The PDK used here is IHP SG13G2 with a modified .lib file: the timing, capacitance and power values were changed, while the .lef, .gds and wire RC files are unchanged. All results below are for the modified .lib, and differ from what the original PDK gives.

## config.mk

```make
export PLATFORM = ihp-sg13g2
export DESIGN_NAME = async_fifo_frame_writer_flat
export DESIGN_NICKNAME = d
export VERILOG_FILES = /design/src/rtl/async_fifo_pkg.sv /design/src/rtl/async_fifo_frame_writer_if.sv /design/src/rtl/fifo_skid_stage.sv /design/src/rtl/async_fifo_frame_writer.sv /design/src/flat_wrapper.sv
export SDC_FILE = /design/constraint.sdc
export NUM_CORES = 1
export LEC_CHECK = 0
export BUFFER_PORTS_ARGS = -buffer_cell sg13g2_buf_2
export CAP_MARGIN = 5
export CORE_MARGIN = 20
export CORE_UTILIZATION = 52
export DETAILED_ROUTE_END_ITERATION = 8
export GPL_ROUTABILITY_DRIVEN = 0
export LIB_FILES = /design/modified/sg13g2_stdcell_typ_1p20V_25C.lib
export PLACE_DENSITY = 0.76
export REMOVE_ABC_BUFFERS = 1
export SYNTH_ARGS = -nofsm -noshare
export SYNTH_HDL_FRONTEND = slang
export SYNTH_HIERARCHICAL = 1
export SYNTH_SLANG_ARGS = --single-unit
```

## constraint.sdc

```tcl
create_clock -name wr_clk_i -period 1.4 [get_ports wr_clk_i]
set_input_delay 0.14 -clock wr_clk_i [delete_from_list [all_inputs] [get_ports wr_clk_i]]
set_output_delay 0.14 -clock wr_clk_i [all_outputs]
set_load 0.005 [all_outputs]
```

## src/rtl/async_fifo_pkg.sv

```systemverilog
// async_fifo_pkg: shared width, write-side FSM states and the frame checksum rule
package async_fifo_pkg;
  localparam int DATA_W = 8;
  typedef enum logic {PAYLOAD, TRAILER} state_e;
  function automatic logic [DATA_W-1:0] checksum_next(logic [DATA_W-1:0] acc, logic [DATA_W-1:0] word);
    return acc ^ word;
  endfunction
endpackage

```

## src/rtl/async_fifo_frame_writer_if.sv

```systemverilog
// async_fifo_frame_writer_if: upstream stream plus FIFO write-port signals of the frame writer
interface async_fifo_frame_writer_if #(parameter int DATA_W = 8);
  logic              s_valid_i;
  logic              s_ready_o;
  logic [DATA_W-1:0] s_data_i;
  logic              s_last_i;
  logic              wr_en_o;
  logic [DATA_W-1:0] wr_data_o;
  logic              full_i;
  logic              overflow_i;
  modport master (
    input  s_valid_i, s_data_i, s_last_i, full_i, overflow_i,
    output s_ready_o, wr_en_o, wr_data_o
  );
  modport slave (
    output s_valid_i, s_data_i, s_last_i, full_i, overflow_i,
    input  s_ready_o, wr_en_o, wr_data_o
  );
endinterface

```

## src/rtl/fifo_skid_stage.sv

```systemverilog
// fifo_skid_stage: OUT register plus one-word SKID so a full FIFO never loses or drops a word
module fifo_skid_stage #(
  parameter int W = 9
) (
  input  logic         wr_clk_i,
  input  logic         wr_rst_ni,
  input  logic         in_v,
  input  logic [W-1:0] in_d,
  input  logic         full,
  output logic         out_v,
  output logic [W-1:0] out_d,
  output logic         skid_v
);
  logic [W-1:0] skid_d;
  logic         adv;
  assign adv = !out_v || !full;
  // OUT advances when empty or consumed; SKID catches a word arriving while OUT is stalled
  always_ff @(posedge wr_clk_i or negedge wr_rst_ni) begin
    if (!wr_rst_ni) begin
      out_v  <= 1'b0;
      out_d  <= '0;
      skid_v <= 1'b0;
      skid_d <= '0;
    end else if (adv) begin
      if (skid_v) begin
        out_v  <= 1'b1;
        out_d  <= skid_d;
        skid_v <= in_v;
        if (in_v) skid_d <= in_d;
      end else begin
        out_v <= in_v;
        if (in_v) out_d <= in_d;
      end
    end else if (in_v) begin
      skid_v <= 1'b1;
      skid_d <= in_d;
    end
  end
endmodule

```

## src/rtl/async_fifo_frame_writer.sv

```systemverilog
// async_fifo_frame_writer: frames a valid/ready stream into FIFO writes with an XOR trailer per frame
module async_fifo_frame_writer
  import async_fifo_pkg::*;
#(
  parameter int DATA_W = async_fifo_pkg::DATA_W,
  parameter int CNT_W  = 16
) (
  input  logic                         wr_clk_i,
  input  logic                         wr_rst_ni,
  async_fifo_frame_writer_if.master    bus,
  output logic [CNT_W-1:0]             frame_cnt_o,
  output logic [CNT_W-1:0]             stall_cnt_o,
  output logic                         err_o,
  output logic                         busy_o
);
  state_e            state, state_nx;
  logic [DATA_W-1:0] csum, csum_nx;
  logic              skid_v, accept, inj, in_v;
  logic [DATA_W:0]   in_d, out_d;
  assign bus.s_ready_o = !skid_v && state == PAYLOAD;
  assign accept        = bus.s_valid_i && bus.s_ready_o;
  assign inj           = state == TRAILER && !skid_v;
  assign in_v          = accept || inj;
  assign in_d          = inj ? {1'b1, csum} : {1'b0, bus.s_data_i};
  assign bus.wr_data_o = out_d[DATA_W-1:0];
  assign busy_o        = bus.wr_en_o || skid_v || state == TRAILER;
  fifo_skid_stage #(.W(DATA_W + 1)) u_skid (
    .wr_clk_i (wr_clk_i),
    .wr_rst_ni(wr_rst_ni),
    .in_v     (in_v),
    .in_d     (in_d),
    .full     (bus.full_i),
    .out_v    (bus.wr_en_o),
    .out_d    (out_d),
    .skid_v   (skid_v)
  );
  // Next state: last payload word opens the trailer slot, injecting the trailer closes it
  always_comb begin
    state_nx = inj ? PAYLOAD : (accept && bus.s_last_i) ? TRAILER : state;
    csum_nx  = inj ? '0 : accept ? checksum_next(csum, bus.s_data_i) : csum;
  end
  // FSM state and running checksum registers
  always_ff @(posedge wr_clk_i or negedge wr_rst_ni) begin
    if (!wr_rst_ni) begin
      state <= PAYLOAD;
      csum  <= '0;
    end else begin
      state <= state_nx;
      csum  <= csum_nx;
    end
  end
  // Statistics: frames counted on trailer consumption, stalls saturate, overflow is sticky
  always_ff @(posedge wr_clk_i or negedge wr_rst_ni) begin
    if (!wr_rst_ni) begin
      frame_cnt_o <= '0;
      stall_cnt_o <= '0;
      err_o       <= 1'b0;
    end else begin
      if (bus.wr_en_o && !bus.full_i && out_d[DATA_W]) frame_cnt_o <= frame_cnt_o + 1'b1;
      if (bus.wr_en_o && bus.full_i && stall_cnt_o != '1) stall_cnt_o <= stall_cnt_o + 1'b1;
      if (bus.overflow_i) err_o <= 1'b1;
    end
  end
endmodule

```

## src/flat_wrapper.sv

```systemverilog
// flat-port wrapper written by rule: the top's interface ports become plain ports
module async_fifo_frame_writer_flat import async_fifo_pkg::*;
#(
  parameter int DATA_W = async_fifo_pkg::DATA_W,
  parameter int CNT_W  = 16
)
  (wr_clk_i, wr_rst_ni, frame_cnt_o, stall_cnt_o, err_o, busy_o, bus_s_valid_i, bus_s_data_i, bus_s_last_i, bus_full_i, bus_overflow_i, bus_s_ready_o, bus_wr_en_o, bus_wr_data_o);
  async_fifo_frame_writer_if #(.DATA_W(DATA_W)) bus_i ();
  input  logic wr_clk_i;
  input  logic wr_rst_ni;
  output logic [CNT_W-1:0] frame_cnt_o;
  output logic [CNT_W-1:0] stall_cnt_o;
  output logic err_o;
  output logic busy_o;
  input wire logic [$bits(bus_i.s_valid_i)-1:0] bus_s_valid_i;
  input wire logic [$bits(bus_i.s_data_i)-1:0] bus_s_data_i;
  input wire logic [$bits(bus_i.s_last_i)-1:0] bus_s_last_i;
  input wire logic [$bits(bus_i.full_i)-1:0] bus_full_i;
  input wire logic [$bits(bus_i.overflow_i)-1:0] bus_overflow_i;
  output wire logic [$bits(bus_i.s_ready_o)-1:0] bus_s_ready_o;
  output wire logic [$bits(bus_i.wr_en_o)-1:0] bus_wr_en_o;
  output wire logic [$bits(bus_i.wr_data_o)-1:0] bus_wr_data_o;
  assign bus_i.s_valid_i = bus_s_valid_i;
  assign bus_i.s_data_i = bus_s_data_i;
  assign bus_i.s_last_i = bus_s_last_i;
  assign bus_i.full_i = bus_full_i;
  assign bus_i.overflow_i = bus_overflow_i;
  assign bus_s_ready_o = bus_i.s_ready_o;
  assign bus_wr_en_o = bus_i.wr_en_o;
  assign bus_wr_data_o = bus_i.wr_data_o;
  async_fifo_frame_writer #(.DATA_W(DATA_W), .CNT_W(CNT_W)) u_core (.wr_clk_i(wr_clk_i), .wr_rst_ni(wr_rst_ni), .bus(bus_i), .frame_cnt_o(frame_cnt_o), .stall_cnt_o(stall_cnt_o), .err_o(err_o), .busy_o(busy_o));
endmodule
```

## ihp-sg13g2_excerpts/config.mk

```make
# Some lines of ihp-sg13g2/config.mk
# A value set with ?= is a default, which the design's own settings replace.
export DONT_USE_CELLS += \
sg13g2_lgcp_1 \
sg13g2_sighold \
sg13g2_slgcp_1 \
sg13g2_dfrbp_2
export IO_PLACER_V ?= Metal2
export IO_PLACER_H ?= Metal3
export CORE_MARGIN ?= 17.5
export PLACE_DENSITY ?= 0.65
export MIN_ROUTING_LAYER    ?= Metal2
export MAX_ROUTING_LAYER    ?= Metal5
```

## ihp-sg13g2_excerpts/tech.lef

```lef
# Some lines of ihp-sg13g2/lef/sg13g2_tech.lef
LAYER Metal2
  TYPE ROUTING ;
  DIRECTION VERTICAL ;
  PITCH 0.48 ;
  WIDTH 0.20 ;
END Metal2
LAYER Metal3
  TYPE ROUTING ;
  DIRECTION HORIZONTAL ;
  PITCH 0.42 ;
  WIDTH 0.20 ;
END Metal3
LAYER Metal4
  TYPE ROUTING ;
  DIRECTION VERTICAL ;
  PITCH 0.48 ;
  WIDTH 0.20 ;
END Metal4
LAYER Metal5
  TYPE ROUTING ;
  DIRECTION HORIZONTAL ;
  PITCH 0.42 ;
  WIDTH 0.20 ;
END Metal5
# Some lines of ihp-sg13g2/lef/sg13g2_stdcell.lef
SITE CoreSite
  CLASS CORE ;
  SIZE 0.48 BY 3.78 ;
END CoreSite
```

## ihp-sg13g2_excerpts/setRC.tcl

```tcl
# Some lines of ihp-sg13g2/setRC.tcl
# Resistance in kohm and capacitance in pF, per um of wire. Final timing uses extracted values instead.
set_layer_rc -layer Metal2 -resistance 2.53519E-03 -capacitance 1.69121E-04
set_layer_rc -layer Metal3 -resistance 1.54329E-03 -capacitance 1.82832E-04
set_layer_rc -layer Metal4 -resistance 6.31424E-04 -capacitance 1.66454E-04
set_layer_rc -layer Metal5 -resistance 6.84051E-04 -capacitance 8.57431E-05
set_wire_rc -signal -resistance 2.07259E-03 -capacitance 1.73072E-04
set_wire_rc -clock -resistance 2.48603E-03 -capacitance 1.44812E-04
```

## ihp-sg13g2_excerpts/modified/cells.lib

```liberty
/* modified .lib: these are not the original PDK's values */
/* Excerpt of the modified library that the flow read. Cells: for some kinds of gate, the type with
   the most total area after synthesis (run 1). It also covers part of the worst setup path after
   synthesis (run 1). Delay tables are given for some arcs of that path, cut to the rows and columns
   near its slews and loads. Where several tables fit an arc's edges, the slowest sets its delay;
   tables that set no delay on this path are left out. Further tables are examples, with their first
   few index points only. Everything else is left out. */
/* /design/modified/sg13g2_stdcell_typ_1p20V_25C.lib (modified) */
library (sg13g2_stdcell_typ_1p20V_25C) {
  delay_model : table_lookup;
  capacitive_load_unit (1,pf);
  leakage_power_unit : "1pW";
  time_unit : "1ns";
  voltage_unit : "1V";
  input_threshold_pct_fall : 50;
  input_threshold_pct_rise : 50;
  nom_voltage : 1.2;
  output_threshold_pct_fall : 50;
  output_threshold_pct_rise : 50;
  slew_lower_threshold_pct_fall : 20;
  slew_lower_threshold_pct_rise : 20;
  slew_upper_threshold_pct_fall : 80;
  slew_upper_threshold_pct_rise : 80;
  power_lut_template (POWER_7x7ds1) {
    variable_1 : input_transition_time;
    variable_2 : total_output_net_capacitance;
  }
  lu_table_template (TIMING_DELAY_7x7ds1) {
    variable_1 : input_net_transition;
    variable_2 : total_output_net_capacitance;
  }
  power_lut_template (passive_POWER_7x1ds1) {
    variable_1 : input_transition_time;
  }
  cell (sg13g2_a21oi_1) {
    area : 9.072;
    cell_leakage_power : 84.713;
    pin (Y) {
      direction : "output";
      function : "!((A1*A2)+B1)";
      max_capacitance : 0.3;
      timing () {
        related_pin : "A1";
        timing_sense : negative_unate;
        timing_type : combinational;
        cell_rise (TIMING_DELAY_7x7ds1) {
          index_1 ("0.0186, 0.0966");
          index_2 ("0.001, 0.0234, 0.039");
          values ( \
            "0.0384664, 0.146536, 0.220364", \
            "0.0595712, 0.173153, 0.247328" \
          );
        }
      }
    }
    pin (A1) {
      direction : "input";
      capacitance : 0.00343587;
    }
    pin (A2) {
      direction : "input";
      capacitance : 0.00347642;
    }
    pin (B1) {
      direction : "input";
      capacitance : 0.00328125;
    }
  }
  cell (sg13g2_and2_1) {
    area : 9.072;
    cell_leakage_power : 111.464;
    pin (X) {
      direction : "output";
      function : "(A*B)";
      max_capacitance : 0.3;
      timing () {
        related_pin : "A";
        timing_sense : positive_unate;
        timing_type : combinational;
        cell_rise (TIMING_DELAY_7x7ds1) {
          index_1 ("0.0186, 0.0966");
          index_2 ("0.001, 0.0234, 0.039");
          values ( \
            "0.0656345, 0.133731, 0.176997", \
            "0.0975023, 0.166563, 0.209753" \
          );
        }
      }
    }
    pin (A) {
      direction : "input";
      capacitance : 0.00254256;
    }
    pin (B) {
      direction : "input";
      capacitance : 0.00253612;
    }
  }
  cell (sg13g2_buf_1) {
    area : 7.2576;
    pin (X) {
      direction : "output";
      function : "A";
      max_capacitance : 0.3;
      timing () {
        related_pin : "A";
        timing_sense : positive_unate;
        timing_type : combinational;
        cell_rise (TIMING_DELAY_7x7ds1) {
          index_1 ("0.0186, 0.0966");
          index_2 ("0.039, 0.0648, 0.108");
          values ( \
            "0.117579, 0.170806, 0.259717", \
            "0.142727, 0.195871, 0.284918" \
          );
        }
      }
    }
    pin (A) {
      direction : "input";
      capacitance : 0.00237656;
    }
  }
  cell (sg13g2_buf_8) {
    area : 23.5872;
    cell_leakage_power : 450.249;
    pin (X) {
      direction : "output";
      function : "A";
      max_capacitance : 2.4;
    }
    pin (A) {
      direction : "input";
      capacitance : 0.00899407;
    }
  }
  cell (sg13g2_dfrbpq_1) {
    area : 48.9888;
    cell_leakage_power : 638.145;
    pin (Q) {
      direction : "output";
      function : "IQ";
      max_capacitance : 0.3;
      timing () {
        related_pin : "CLK";
        timing_sense : non_unate;
        timing_type : rising_edge;
        cell_rise (TIMING_DELAY_7x7ds1) {
          index_1 ("0.0186, 0.0966");
          index_2 ("0.001, 0.0234");
          values ( \
            "0.190701, 0.270298", \
            "0.236537, 0.316836" \
          );
        }
      }
    }
    pin (CLK) {
      direction : "input";
      capacitance : 0.00288047;
      internal_power () {
        rise_power (passive_POWER_7x1ds1) {
          index_1 ("0.0186, 0.0966");
          values ( \
            "0.0082851, 0.00799537" \
          );
        }
      }
    }
    pin (D) {
      direction : "input";
      capacitance : 0.0014764;
    }
    pin (RESET_B) {
      direction : "input";
      capacitance : 0.00529013;
    }
    ff (IQ,IQN) {
      clear : "RESET_B'";
      clocked_on : "CLK";
      next_state : "D";
    }
  }
  cell (sg13g2_inv_1) {
    area : 5.4432;
    cell_leakage_power : 47.8824;
    pin (Y) {
      direction : "output";
      function : "!(A)";
      max_capacitance : 0.3;
      timing () {
        related_pin : "A";
        timing_sense : negative_unate;
        timing_type : combinational;
        cell_rise (TIMING_DELAY_7x7ds1) {
          index_1 ("0.0186, 0.0966");
          index_2 ("0.001, 0.0234");
          values ( \
            "0.0222099, 0.0916887", \
            "0.0430201, 0.137569" \
          );
        }
      }
    }
    pin (A) {
      direction : "input";
      capacitance : 0.00272408;
    }
  }
  cell (sg13g2_mux2_1) {
    area : 18.144;
    cell_leakage_power : 147.803;
    pin (X) {
      direction : "output";
      function : "(!S*A0)+(S*A1)";
      max_capacitance : 0.3;
      timing () {
        related_pin : "A1";
        timing_sense : positive_unate;
        timing_type : combinational;
        cell_fall (TIMING_DELAY_7x7ds1) {
          index_1 ("0.0186, 0.0966, 0.174");
          index_2 ("0.001, 0.0234");
          values ( \
            "0.102813, 0.182074", \
            "0.136396, 0.216703", \
            "0.161861, 0.244421" \
          );
        }
      }
      timing () {
        related_pin : "S";
        timing_sense : negative_unate;
        timing_type : combinational;
        when : "(A0 * !A1)";
        cell_fall (TIMING_DELAY_7x7ds1) {
          index_1 ("0.174, 0.3294");
          index_2 ("0.001, 0.0234, 0.039");
          values ( \
            "0.204862, 0.274702, 0.313284", \
            "0.237209, 0.307149, 0.345625" \
          );
        }
      }
      internal_power () {
        related_pin : "S";
        rise_power (POWER_7x7ds1) {
          index_1 ("0.0186, 0.0966");
          index_2 ("0.001, 0.0234, 0.039");
          values ( \
            "0.00662604, 0.00690388, 0.00692396", \
            "0.00655936, 0.00682311, 0.00686574" \
          );
        }
      }
    }
    pin (A0) {
      direction : "input";
      capacitance : 0.00378155;
    }
    pin (A1) {
      direction : "input";
      capacitance : 0.00392307;
    }
    pin (S) {
      direction : "input";
      capacitance : 0.00686842;
    }
  }
  cell (sg13g2_nand2_1) {
    area : 7.2576;
    cell_leakage_power : 55.247;
    pin (Y) {
      direction : "output";
      function : "!(A*B)";
      max_capacitance : 0.3;
      internal_power () {
        related_pin : "B";
        rise_power (POWER_7x7ds1) {
          index_1 ("0.0186, 0.0966");
          index_2 ("0.001, 0.0234");
          values ( \
            "0.00232096, 0.00249651", \
            "0.00213945, 0.00233454" \
          );
        }
      }
    }
    pin (A) {
      direction : "input";
      capacitance : 0.00291479;
    }
    pin (B) {
      direction : "input";
      capacitance : 0.0030079;
    }
  }
  cell (sg13g2_nand2b_1) {
    area : 9.072;
    pin (Y) {
      direction : "output";
      function : "!(!A_N*B)";
      max_capacitance : 0.3;
      timing () {
        related_pin : "A_N";
        timing_sense : positive_unate;
        timing_type : combinational;
        cell_rise (TIMING_DELAY_7x7ds1) {
          index_1 ("0.0186, 0.0966");
          index_2 ("0.001, 0.0234");
          values ( \
            "0.0338584, 0.0764159", \
            "0.0555367, 0.0984653" \
          );
        }
      }
    }
    pin (A_N) {
      direction : "input";
      capacitance : 0.0022646;
    }
    pin (B) {
      direction : "input";
      capacitance : 0.00305562;
    }
  }
  cell (sg13g2_nor2_1) {
    area : 7.2576;
    cell_leakage_power : 106.142;
    pin (Y) {
      direction : "output";
      function : "!(A+B)";
      max_capacitance : 0.3;
      timing () {
        related_pin : "A";
        timing_sense : negative_unate;
        timing_type : combinational;
        cell_rise (TIMING_DELAY_7x7ds1) {
          index_1 ("0.0186, 0.0966");
          index_2 ("0.001, 0.0234, 0.039");
          values ( \
            "0.029783, 0.122771, 0.186514", \
            "0.0465835, 0.144868, 0.208826" \
          );
        }
      }
    }
    pin (A) {
      direction : "input";
      capacitance : 0.00294946;
    }
    pin (B) {
      direction : "input";
      capacitance : 0.00283149;
    }
  }
  cell (sg13g2_o21ai_1) {
    area : 9.072;
    cell_leakage_power : 135.505;
    pin (Y) {
      direction : "output";
      function : "!((A1+A2)*B1)";
      max_capacitance : 0.3;
      timing () {
        related_pin : "A1";
        timing_sense : negative_unate;
        timing_type : combinational;
        cell_rise (TIMING_DELAY_7x7ds1) {
          index_1 ("0.0186, 0.0966");
          index_2 ("0.001, 0.0234");
          values ( \
            "0.0461206, 0.154303", \
            "0.0657903, 0.176662" \
          );
        }
      }
    }
    pin (A1) {
      direction : "input";
      capacitance : 0.00357384;
    }
    pin (A2) {
      direction : "input";
      capacitance : 0.00354104;
    }
    pin (B1) {
      direction : "input";
      capacitance : 0.00340221;
    }
  }
  cell (sg13g2_or2_1) {
    area : 9.072;
    cell_leakage_power : 136.725;
    pin (X) {
      direction : "output";
      function : "(A+B)";
      max_capacitance : 0.3;
      timing () {
        related_pin : "A";
        timing_sense : positive_unate;
        timing_type : combinational;
        cell_rise (TIMING_DELAY_7x7ds1) {
          index_1 ("0.0186, 0.0966");
          index_2 ("0.001, 0.0234");
          values ( \
            "0.0400204, 0.0868621", \
            "0.0664066, 0.11362" \
          );
        }
      }
    }
    pin (A) {
      direction : "input";
      capacitance : 0.00313531;
    }
    pin (B) {
      direction : "input";
      capacitance : 0.00291734;
    }
  }
  cell (sg13g2_xnor2_1) {
    area : 14.5152;
    cell_leakage_power : 122.703;
    pin (Y) {
      direction : "output";
      function : "!(A^B)";
      max_capacitance : 0.3;
      timing () {
        related_pin : "A";
        timing_sense : non_unate;
        timing_type : combinational;
        cell_rise (TIMING_DELAY_7x7ds1) {
          index_1 ("0.0186, 0.0966, 0.174");
          index_2 ("0.001, 0.0234");
          values ( \
            "0.0620116, 0.212513", \
            "0.0934091, 0.249185", \
            "0.112914, 0.280858" \
          );
        }
      }
    }
    pin (A) {
      direction : "input";
      capacitance : 0.00584666;
    }
    pin (B) {
      direction : "input";
      capacitance : 0.00529184;
    }
  }
}
```

(results with the modified .lib)
**Use of the excerpt's cells after synthesis (run 1)**

Instances and area:

| cell | count | area of all instances (µm²) |
|---|---|---|
| dfrbpq_1 | 62 | 3037.3 |
| mux2_1 | 36 | 653.2 |
| nand2_1 | 28 | 203.2 |
| xnor2_1 | 14 | 203.2 |
| a21oi_1 | 20 | 181.4 |
| nor2_1 | 24 | 174.2 |
| o21ai_1 | 9 | 81.6 |
| buf_8 | 2 | 47.2 |
| buf_1 | 6 | 43.5 |
| inv_1 | 7 | 38.1 |
| nand2b_1 | 3 | 27.2 |
| and2_1 | 2 | 18.1 |
| or2_1 | 2 | 18.1 |
| types not in the excerpt (13) | 48 | 528.0 |
| total | 263 | 5254.5 |

**Worst setup path after synthesis (run 1), arc by arc**

Ideal clock, no wire load.

- Kind: register -> register
- Launch clock arrival: 0.0000 ns

Arc by arc:

| cell | arc | edge in and out | input transition (ns) | fanout | output load (pF) | cell delay (ns) | arrival at the output (ns) |
|---|---|---|---|---|---|---|---|
| dfrbpq_1 | CLK to Q | rise to rise | 0.0000 | 5 | 0.0154 | 0.2306 | 0.2306 |
| nand2b_1 | A_N to Y | rise to rise | 0.0881 | 1 | 0.0024 | 0.0559 | 0.2865 |
| buf_1 | A to X | rise to rise | 0.0190 | 9 | 0.0582 | 0.1574 | 0.4439 |
| mux2_1 | S to X | rise to fall | 0.1807 | 2 | 0.0074 | 0.2264 | 0.6702 |
| mux2_1 | A0 to X | fall to fall | 0.0512 | 1 | 0.0039 | 0.1272 | 0.7974 |
| mux2_1 | A1 to X | fall to fall | 0.0405 | 1 | 0.0015 | 0.1140 | 0.9114 |

- Arrival: 0.9114 ns
- Required time: 1.2505 ns
- Setup slack: 0.3391 ns

(results with the modified .lib)
==> flow_summary.toml, run 1 <==
[status]
status = "finished, violations left"
violations = "fanout limit"

[floorplanning]
die_h_um = 141
dieArea_um2 = 19700
taps = 0
boundaryPins = 58
core_um2 = 9480
rows = 25
initial_core_util = 0.554
die_x_um = 141

[yosys]
synth_area_leaders = "dfrbpq_1 58%, mux2_1 12%, nand2_1 3.9%"
synth_seq_cells = 62
yosysWarnings = 5
synth.cell_area_um2 = 5250
syn_area_per_cell_um2 = 20.0
ys_seq_area_frac = 0.578
synth_top_area_share = 0.578
yosysTopAreaCell = "dfrbpq_1"
synth_cells = 263
synth_cell_types = 26

[sta]
fin_skew_ps = 2.37
finalMaxSlewViolations = 0
period_share = 0.821
hold_slack_ps = 30.3
drv_fanout = 1
rsz0062_at_grt = "no"
finalSetupViolations = 0
relSlewSlack = 0.905
min_period_ps = 1150
tightest_slew_ps = 238
max_clock_freq_mhz = 870
hold_viol = 0

[route]
drc = 0
ant_nets = 0
drtIter0Drc = 110
drt_wl_total_um = 8730
vias = 2076
wl_per_cell_um = 24.6
avgViaCountPerCell = 5.85
drt-pass1-iter-count = 4

[place]
port_buffers = 57
dp_hpwl_um = 6610

[global_route]
grt_max_degree = 17
grt_util_all_layers = 0.0644
grt_pass1_vias = 2228
antenna_found_initial = 0
grt_pass1_wl_um = 13900
gr-total-overflow = 0

[cts]
holdBufCountCts = 0
path_clk_slew_ps = 20
clk_latency_ps = 240
htreeDepth = 4
cts_resized = 0
cts_tree = "done"
cts_num_sinks = 62
postCtsSetupBuffers = 0
numCtsBuffers = 17
cts_root_buffer = "buf_4"
clk_path_buf_depth = 2

[run]
max-cap-violations = 0

[setup_path]
crit_fanout = 8
critPathLaunchType = "flop"
required_ps = 1490
critPathArrivalTime_ps = 1240
crit_path_end_kind = "flop"
critPathKind = "flop to flop"

[power_and_ir_drop]
cellLeakagePower_nw = 217
total_power_w = 0.00503
powerDensity_nw_per_um2 = 803
vdd_drop_max_v = 0.00619

[cells_and_area]
finalNetCount = 369
syn2layout_area_growth_pct = 19.2
drive_gt1_frac = 0.223
diodes = 0
final_core_util = 0.661

[worst_hold_path]
hp-class = "input pin to flop"
[critical path, cell delays in order, from the launching register on]
cell and delay [ps]:
dfrbpq_1 260, nand2b_1 220, buf_1 110, mux2_1 150, mux2_1 140, mux2_1 120
[cell families (layout without fill, tap and decap cells)]
group / Yosys count / count (layout) / synth area share
AO/OA/AOI/OAI: 30 / 30 / 0.0525
XOR/XNOR: 20 / 20 / 0.0552
buffers and inverters: 16 / 108 / 0.0273
flip-flops: 62 / 62 / 0.578
multiplexers: 36 / 36 / 0.124
AND/OR/NAND/NOR: 99 / 99 / 0.163
[sequential cells by signal, indices dropped and copies added (netlist names)]
| signal | cells |
|---|---|
| u_core/frame_cnt_o | 16 |
| u_core/stall_cnt_o | 16 |
| u_core/u_skid/out_d | 9 |
| u_core/u_skid/skid_d | 9 |
| u_core/csum | 8 |
| u_core/err_o | 1 |
| u_core/state | 1 |
| u_core/u_skid/out_v | 1 |
| u_core/u_skid/skid_v | 1 |
[per-stage QoR]
stage                     area [um^2]  instances  setup WS [ps]  TNS (ps)
after floorplan                  5150        254          -63.4      -530
after global placement           5860        336            284         0
after detailed placement         5860        336            244         0
after CTS                        6270        355            242         0
after global routing             6270        355            156         0
final                            6270        355            250         0
[where the power goes]
group	total (W)	switching [W]	internal (W)
Clock	0.00121	0.000499	0.000713
Combinational	0.00117	0.000580	0.000588
Sequential	0.00265	0.000294	0.00236
Total	0.00503	0.00137	0.00366
[path summary, 6_finish.rpt]
kind / from / endpoint / slack (ps) / depth (start not counted)
setup / recovery: u_core/u_skid/skid_v$_DFFE_PN0P_ / u_core/u_skid/out_d[1]$_DFFE_PN0P_ / 250 / 5
hold / removal: bus_s_last_i / u_core/state$_DFFE_PN0P_ / 30 / 3
setup reg to reg: u_core/u_skid/skid_v$_DFFE_PN0P_ / u_core/u_skid/out_d[1]$_DFFE_PN0P_ / 250 / 5
hold reg to reg: u_core/err_o$_DFFE_PN0P_ / u_core/err_o$_DFFE_PN0P_ / 330 / 1
max in group asynchronous: wr_rst_ni / u_core/u_skid/skid_d[1]$_DFFE_PN0P_ / 880 / 3
min in group asynchronous: wr_rst_ni / u_core/stall_cnt_o[6]$_DFFE_PN0P_ / 120 / 1
[Yosys cell counts]
cell type  number
nor4_2          1
mux2_1         36
a21o_1          1
xnor2_1        14
a21oi_1        20
nand4_1         8
and3_1          1
or2_1           2
and2_1          2
dfrbpq_1       62
nor2_1         24
xor2_1          6
buf_4           1
nor3_1         12
nand3_1         6
nor2b_1         4
o21ai_1         9
nor4_1          5
inv_1           7
and4_1          1
buf_1           6
nand2_1        28
nand3b_1        1
and2_2          1
buf_8           2
nand2b_1        3
[routing by layer]
metal,wire [um],vias to the layer above,track usage
Metal1,-,1144,-
Metal5,0,-,0
Metal3,3870,19,0.0990
Metal2,4740,913,0.167
Metal4,123,0,0
[layout by cell type (no fill, tap or decap)]
cell type / n
nor4_2: 1
nand2b_1: 3
mux2_1: 36
and3_1: 1
buf_8: 16
nor2b_1: 4
and2_2: 1
a21oi_1: 20
and4_1: 1
nor4_1: 5
nor2_1: 24
inv_1: 7
xor2_1: 6
buf_4: 2
buf_1: 24
dfrbpq_1: 62
or2_1: 2
and2_1: 2
buf_2: 59
xnor2_1: 14
nand4_1: 8
o21ai_1: 9
a21o_1: 1
nor3_1: 12
nand2_1: 28
nand3b_1: 1
nand3_1: 6
[area by class of cell]
class                   count  area, um^2
clock buffers              19         410
fillers                   462        3220
inverters                   7        38.1
multi-input cells         185        2070
flip-flops and latches     62        3040
repair buffers             82         706
(Power assumes the default switching activity.)
==> run 2, diff against run 1 <==
==> constraint.sdc (replaced) <==
create_clock -name wr_clk_i -period 1.1 [get_ports wr_clk_i]
set_input_delay 0.11 -clock wr_clk_i [delete_from_list [all_inputs] [get_ports wr_clk_i]]
set_output_delay 0.11 -clock wr_clk_i [all_outputs]
set_load 0.005 [all_outputs]
(results with the modified .lib)
==> flow_summary.toml, run 2 (synthesized netlist as in run 1, its figures left out) <==
[cells_and_area]
finalNetCount = 381
multi_input_area_um2 = 2070
fillers = 455
final_core_util = 0.674
regArea_um2 = 3040
reg_top3 = "u_core/frame_cnt_o x16, u_core/stall_cnt_o x16"
syn2layout_area_growth_pct = 21.6
drive_gt1_frac = 0.232
final_common_cell = "buf_2"
layout_common_cells = "63 x buf_2, 61 x dfrbpq_1, 36 x mux2_1"
diodes = 0

[status]
violations = "fanout limit"
status = "finished, violations left"

[cts]
cts_num_sinks = 62
clk_latency_ps = 240
htreeDepth = 4
postCtsSetupBuffers = 0
cts_root_buffer = "buf_4"
numCtsBuffers = 17
path_clk_slew_ps = 20
cts_tree = "done"
clk_path_buf_depth = 2

[floorplanning]
core_um2 = 9480
initial_core_util = 0.554
die_h_um = 141
dieArea_um2 = 19700
rows = 25
boundaryPins = 58
taps = 0
die_x_um = 141

[sta]
finalSetupViolations = 0
period_share = 0.956
setup_slack_ps = 47.9
min_period_ps = 1050
hold_viol = 0
finalMaxSlewViolations = 0
tightest_slew_ps = 198
drv_fanout = 1
max_clock_freq_mhz = 950
fin_skew_ps = 4.34
rsz0062_at_grt = "no"
relSlewSlack = 0.921

[setup_path]
reg2reg_to = "u_core/frame_cnt_o[14]$_DFFE_PN0P_"
critPathArrivalTime_ps = 1130
regToRegSetupSlack_ps = 50
slowest_stage = "dfrbpq_1"
reg2reg_from = "u_core/frame_cnt_o[8]$_DFFE_PN0P_"
crit_fanout = 4
required_ps = 1170
critPathBufInv = 0
critPathLaunchType = "flop"
crit_path_end_kind = "flop"
path_delay_family = "simple AND/OR/NAND/NOR gates"
path_cells = "and3_2 -> and4_1 -> nand4_1 -> xnor2_1"
worst-path-stages = 4
crit_path_max_incr_delay_ps = 240
reg2reg_depth = 4
critPathKind = "flop to flop"

[route]
ant_nets = 0
drc = 0
avgViaCountPerCell = 5.83
drt-pass1-iter-count = 4
drt_wl_total_um = 9190
vias = 2141
wl_per_cell_um = 25.0
drtIter0Drc = 112

[worst_hold_path]
worstHoldStart = "bus_full_i"
hold_path_depth = 3
hp-class = "input pin to flop"
holdPathEnd = "u_core/stall_cnt_o[1]$_DFFE_PN0P_"

[global_route]
grt_util_all_layers = 0.0677
gr-total-overflow = 0
antenna_found_initial = 0
grt_use_metal2 = 0.173
grtUsagemetal4 = 0
top_usage_layer = "Metal2"
globalRoutemetal3Util = 0.107
grt_pass1_vias = 2307
grt_max_degree = 17
grt_pass1_wl_um = 14700

[place]
port_buffers = 57
dp_worst_setup_slack_ps = 33.5
dp_hpwl_um = 7080

[run]
max-cap-violations = 0

[power_and_ir_drop]
vdd_drop_max_v = 0.00765
powerDensity_nw_per_um2 = 1010
cellLeakagePower_nw = 212
-- run 2: worst max-delay path by stage --
stage,endpoint,from
2_1_floorplan,u_core/u_skid/out_d[0]$_DFFE_PN0P_,u_core/u_skid/skid_v$_DFFE_PN0P_
3_3_place_gp,u_core/u_skid/out_d[1]$_DFFE_PN0P_,u_core/u_skid/skid_v$_DFFE_PN0P_
3_5_place_dp,u_core/frame_cnt_o[14]$_DFFE_PN0P_,u_core/frame_cnt_o[7]$_DFFE_PN0P_
4_1_cts,u_core/frame_cnt_o[14]$_DFFE_PN0P_,u_core/frame_cnt_o[7]$_DFFE_PN0P_
5_1_grt,u_core/frame_cnt_o[14]$_DFFE_PN0P_,u_core/frame_cnt_o[8]$_DFFE_PN0P_
6_report,u_core/frame_cnt_o[14]$_DFFE_PN0P_,u_core/frame_cnt_o[8]$_DFFE_PN0P_
-- run 2: power breakdown --
| part | total, W | switching, W | internal [W] |
|---|---|---|---|
| registers | 0.00333 | 0.000327 | 0.00300 |
| logic | 0.00158 | 0.000802 | 0.000776 |
| clock network | 0.00154 | 0.000636 | 0.000907 |
| total | 0.00645 | 0.00177 | 0.00468 |
-- run 2: layout make-up --
cell class                 count  area share
sequential                    62       0.476
inverter                       7     0.00596
clock buffer                  19      0.0642
timing repair buffer          94       0.130
multi-input combinational    185       0.325
-- run 2: timing repair --
| action | in CTS | in global routing |
|---|---|---|
| setup endpoints to repair | 0 | 2 |
| hold endpoints to repair | 1 | 1 |
| resized for setup | 0 | 2 |
| hold buffers | 1 | 1 |
-- run 2: per-stage QoR --
step,hold WS [ps],area (um^2),total power (W),instances,setup TNS [ps]
floorplan,191,5150,0.00426,254,-5870
global placement,243,5940,0.00487,346,0
detailed placement,246,5940,0.00493,346,0
CTS,13.9,6370,0.00651,366,0
global route,30.7,6390,0.00682,367,0
finish,55.5,6390,0.00645,367,0
-- run 2: layer usage --
| layer | wire, um | part of all wire |
|---|---|---|
| Metal5 | 0 | 0 |
| Metal2 | 5020 | 0.55 |
| Metal4 | 98 | 0.011 |
| Metal3 | 4070 | 0.44 |
-- run 2: worst min-delay path: cells and delay by family --
kind / cells / cell delay, ps
AND/OR/NAND/NOR: 1 / 40
AO/OA/AOI/OAI: 1 / 40
buffers and inverters: 1 / 60
==> run 3, diff against run 2 <==
--- a/config.mk
+++ b/config.mk
@@ -11,6 +11,7 @@
 export CORE_UTILIZATION = 52
 export DETAILED_ROUTE_END_ITERATION = 8
 export GPL_ROUTABILITY_DRIVEN = 0
+export HOLD_SLACK_MARGIN = 0.1
 export LIB_FILES = /design/modified/sg13g2_stdcell_typ_1p20V_25C.lib
 export PLACE_DENSITY = 0.76
 export REMOVE_ABC_BUFFERS = 1
(results with the modified .lib)
==> flow_summary.toml, run 3 (synthesized netlist as in run 1, its figures left out) <==
[status]
status = "finished, violations left"
violations = "fanout limit"

[setup_path]
crit_path_max_incr_delay_ps = 240
startpoint = "u_core/frame_cnt_o[8]$_DFFE_PN0P_"
slowest_stage = "dfrbpq_1"
critPathLaunchType = "flop"
crit_path_end_kind = "flop"
critPathKind = "flop to flop"
critPathArrivalTime_ps = 1120
crit_fanout = 4
path_cells = "and3_2 -> and4_1 -> nand4_1 -> xnor2_1"
reg2reg_from = "u_core/frame_cnt_o[8]$_DFFE_PN0P_"
required_ps = 1180

[power_and_ir_drop]
cellLeakagePower_nw = 205
vdd_drop_max_v = 0.00955
total_power_w = 0.00648
powerDensity_nw_per_um2 = 984

[global_route]
grt_pass1_wl_um = 15100
grt_util_all_layers = 0.0693
antenna_found_initial = 0
grt_pass1_vias = 2354
grt_max_degree = 17
gr-total-overflow = 0

[cts]
cts_root_buffer = "buf_4"
cts_tree = "done"
cts_num_sinks = 62
numCtsBuffers = 17
clk_latency_ps = 240
path_clk_slew_ps = 20
htreeDepth = 4
clk_path_buf_depth = 2

[sta]
fin_skew_ps = 2.32
hold_viol = 0
tightest_slew_ps = 197
finalSetupViolations = 0
finalMaxSlewViolations = 0
relSlewSlack = 0.921
min_period_ps = 1040
max_clock_freq_mhz = 958
rsz0062_at_grt = "no"
drv_fanout = 1
period_share = 0.949

[route]
avgViaCountPerCell = 5.80
wl_per_cell_um = 24.8
vias = 2198
drtIter0Drc = 99
drt-pass1-iter-count = 4
ant_nets = 0
drc = 0
drt_wl_total_um = 9410

[run]
max-cap-violations = 0

[cells_and_area]
layout_common_cells = "63 x buf_2, 61 x dfrbpq_1, 36 x mux2_1"
reg_top3 = "u_core/frame_cnt_o x16, u_core/stall_cnt_o x16"
final_core_util = 0.695
drive_gt1_frac = 0.224
diodes = 0
syn2layout_area_growth_pct = 25.3
final_common_cell = "buf_2"
finalNetCount = 393

[worst_hold_path]
hp-class = "input pin to flop"
worstHoldStart = "bus_s_last_i"

[place]
port_buffers = 57
dp_hpwl_um = 7080

[floorplanning]
rows = 25
die_x_um = 141
boundaryPins = 58
die_h_um = 141
dieArea_um2 = 19700
taps = 0
core_um2 = 9480
initial_core_util = 0.554
[run 3: repair_timing]
action                                  in CTS  in global routing
resized for setup                            0                  2
hold endpoints to repair                    12                  1
endpoints found under the setup margin       0                  2
setup buffers                                0                  0
hold buffers                                13                  1
[run 3: final timing paths]
| path | end | slack [ps] | cells after the start |
|---|---|---|---|
| worst max register to register | u_core/frame_cnt_o[14]$_DFFE_PN0P_ | 60 | 4 |
| min in group asynchronous | u_core/stall_cnt_o[1]$_DFFE_PN0P_ | 380 | 2 |
| max in group asynchronous | u_core/u_skid/out_d[3]$_DFFE_PN0P_ | 430 | 4 |
| worst max-delay path | u_core/frame_cnt_o[14]$_DFFE_PN0P_ | 60 | 4 |
| worst min-delay path | u_core/state$_DFFE_PN0P_ | 280 | 4 |
| worst min register to register | u_core/err_o$_DFFE_PN0P_ | 320 | 1 |
[run 3: critical path, delay by kind of cell, from the launching register on]
family / cells / cell delay (ps)
and+or+nand+nor: 3 / 500
DFF: 1 / 240
xor gates and xnor gates: 1 / 140
[run 3: per-stage QoR]
| step | area (um^2) | std cells | hold slack (ps) | setup TNS (ps) | setup WS (ps) |
|---|---|---|---|---|---|
| 6_report | 6580 | 379 | 284 | 0 | 56.4 |
| 2_1_floorplan | 5150 | 254 | 191 | -5870 | -363 |
| 3_5_place_dp | 5940 | 346 | 246 | 0 | 33.5 |
| 3_3_place_gp | 5940 | 346 | 243 | 0 | 110 |
| 5_1_grt | 6580 | 379 | 276 | 0 | 5.43 |
| 4_1_cts | 6570 | 378 | 104 | 0 | 32.1 |
[run 3: cell type report]
type                       instances  area (um^2)
inverter                           7         38.1
clock buffer                      19          410
sequential                        62         3040
timing repair buffer             106         1020
fill                             432         2900
multi-input combinational        185         2070
[run 3: layer usage]
| metal | vias up | GRT usage | wire length (um) |
|---|---|---|---|
| Metal4 | 4 | 0.000715 | 242 |
| Metal5 | - | 0 | 2 |
| Metal2 | 966 | 0.179 | 5130 |
| Metal3 | 38 | 0.107 | 4040 |
| Metal1 | 1190 | - | - |
[run 3: power by group]
part | switching [W] | internal (W)
Sequential | 0.000329 | 0.00300
Combinational | 0.000816 | 0.000795
Clock | 0.000634 | 0.000907
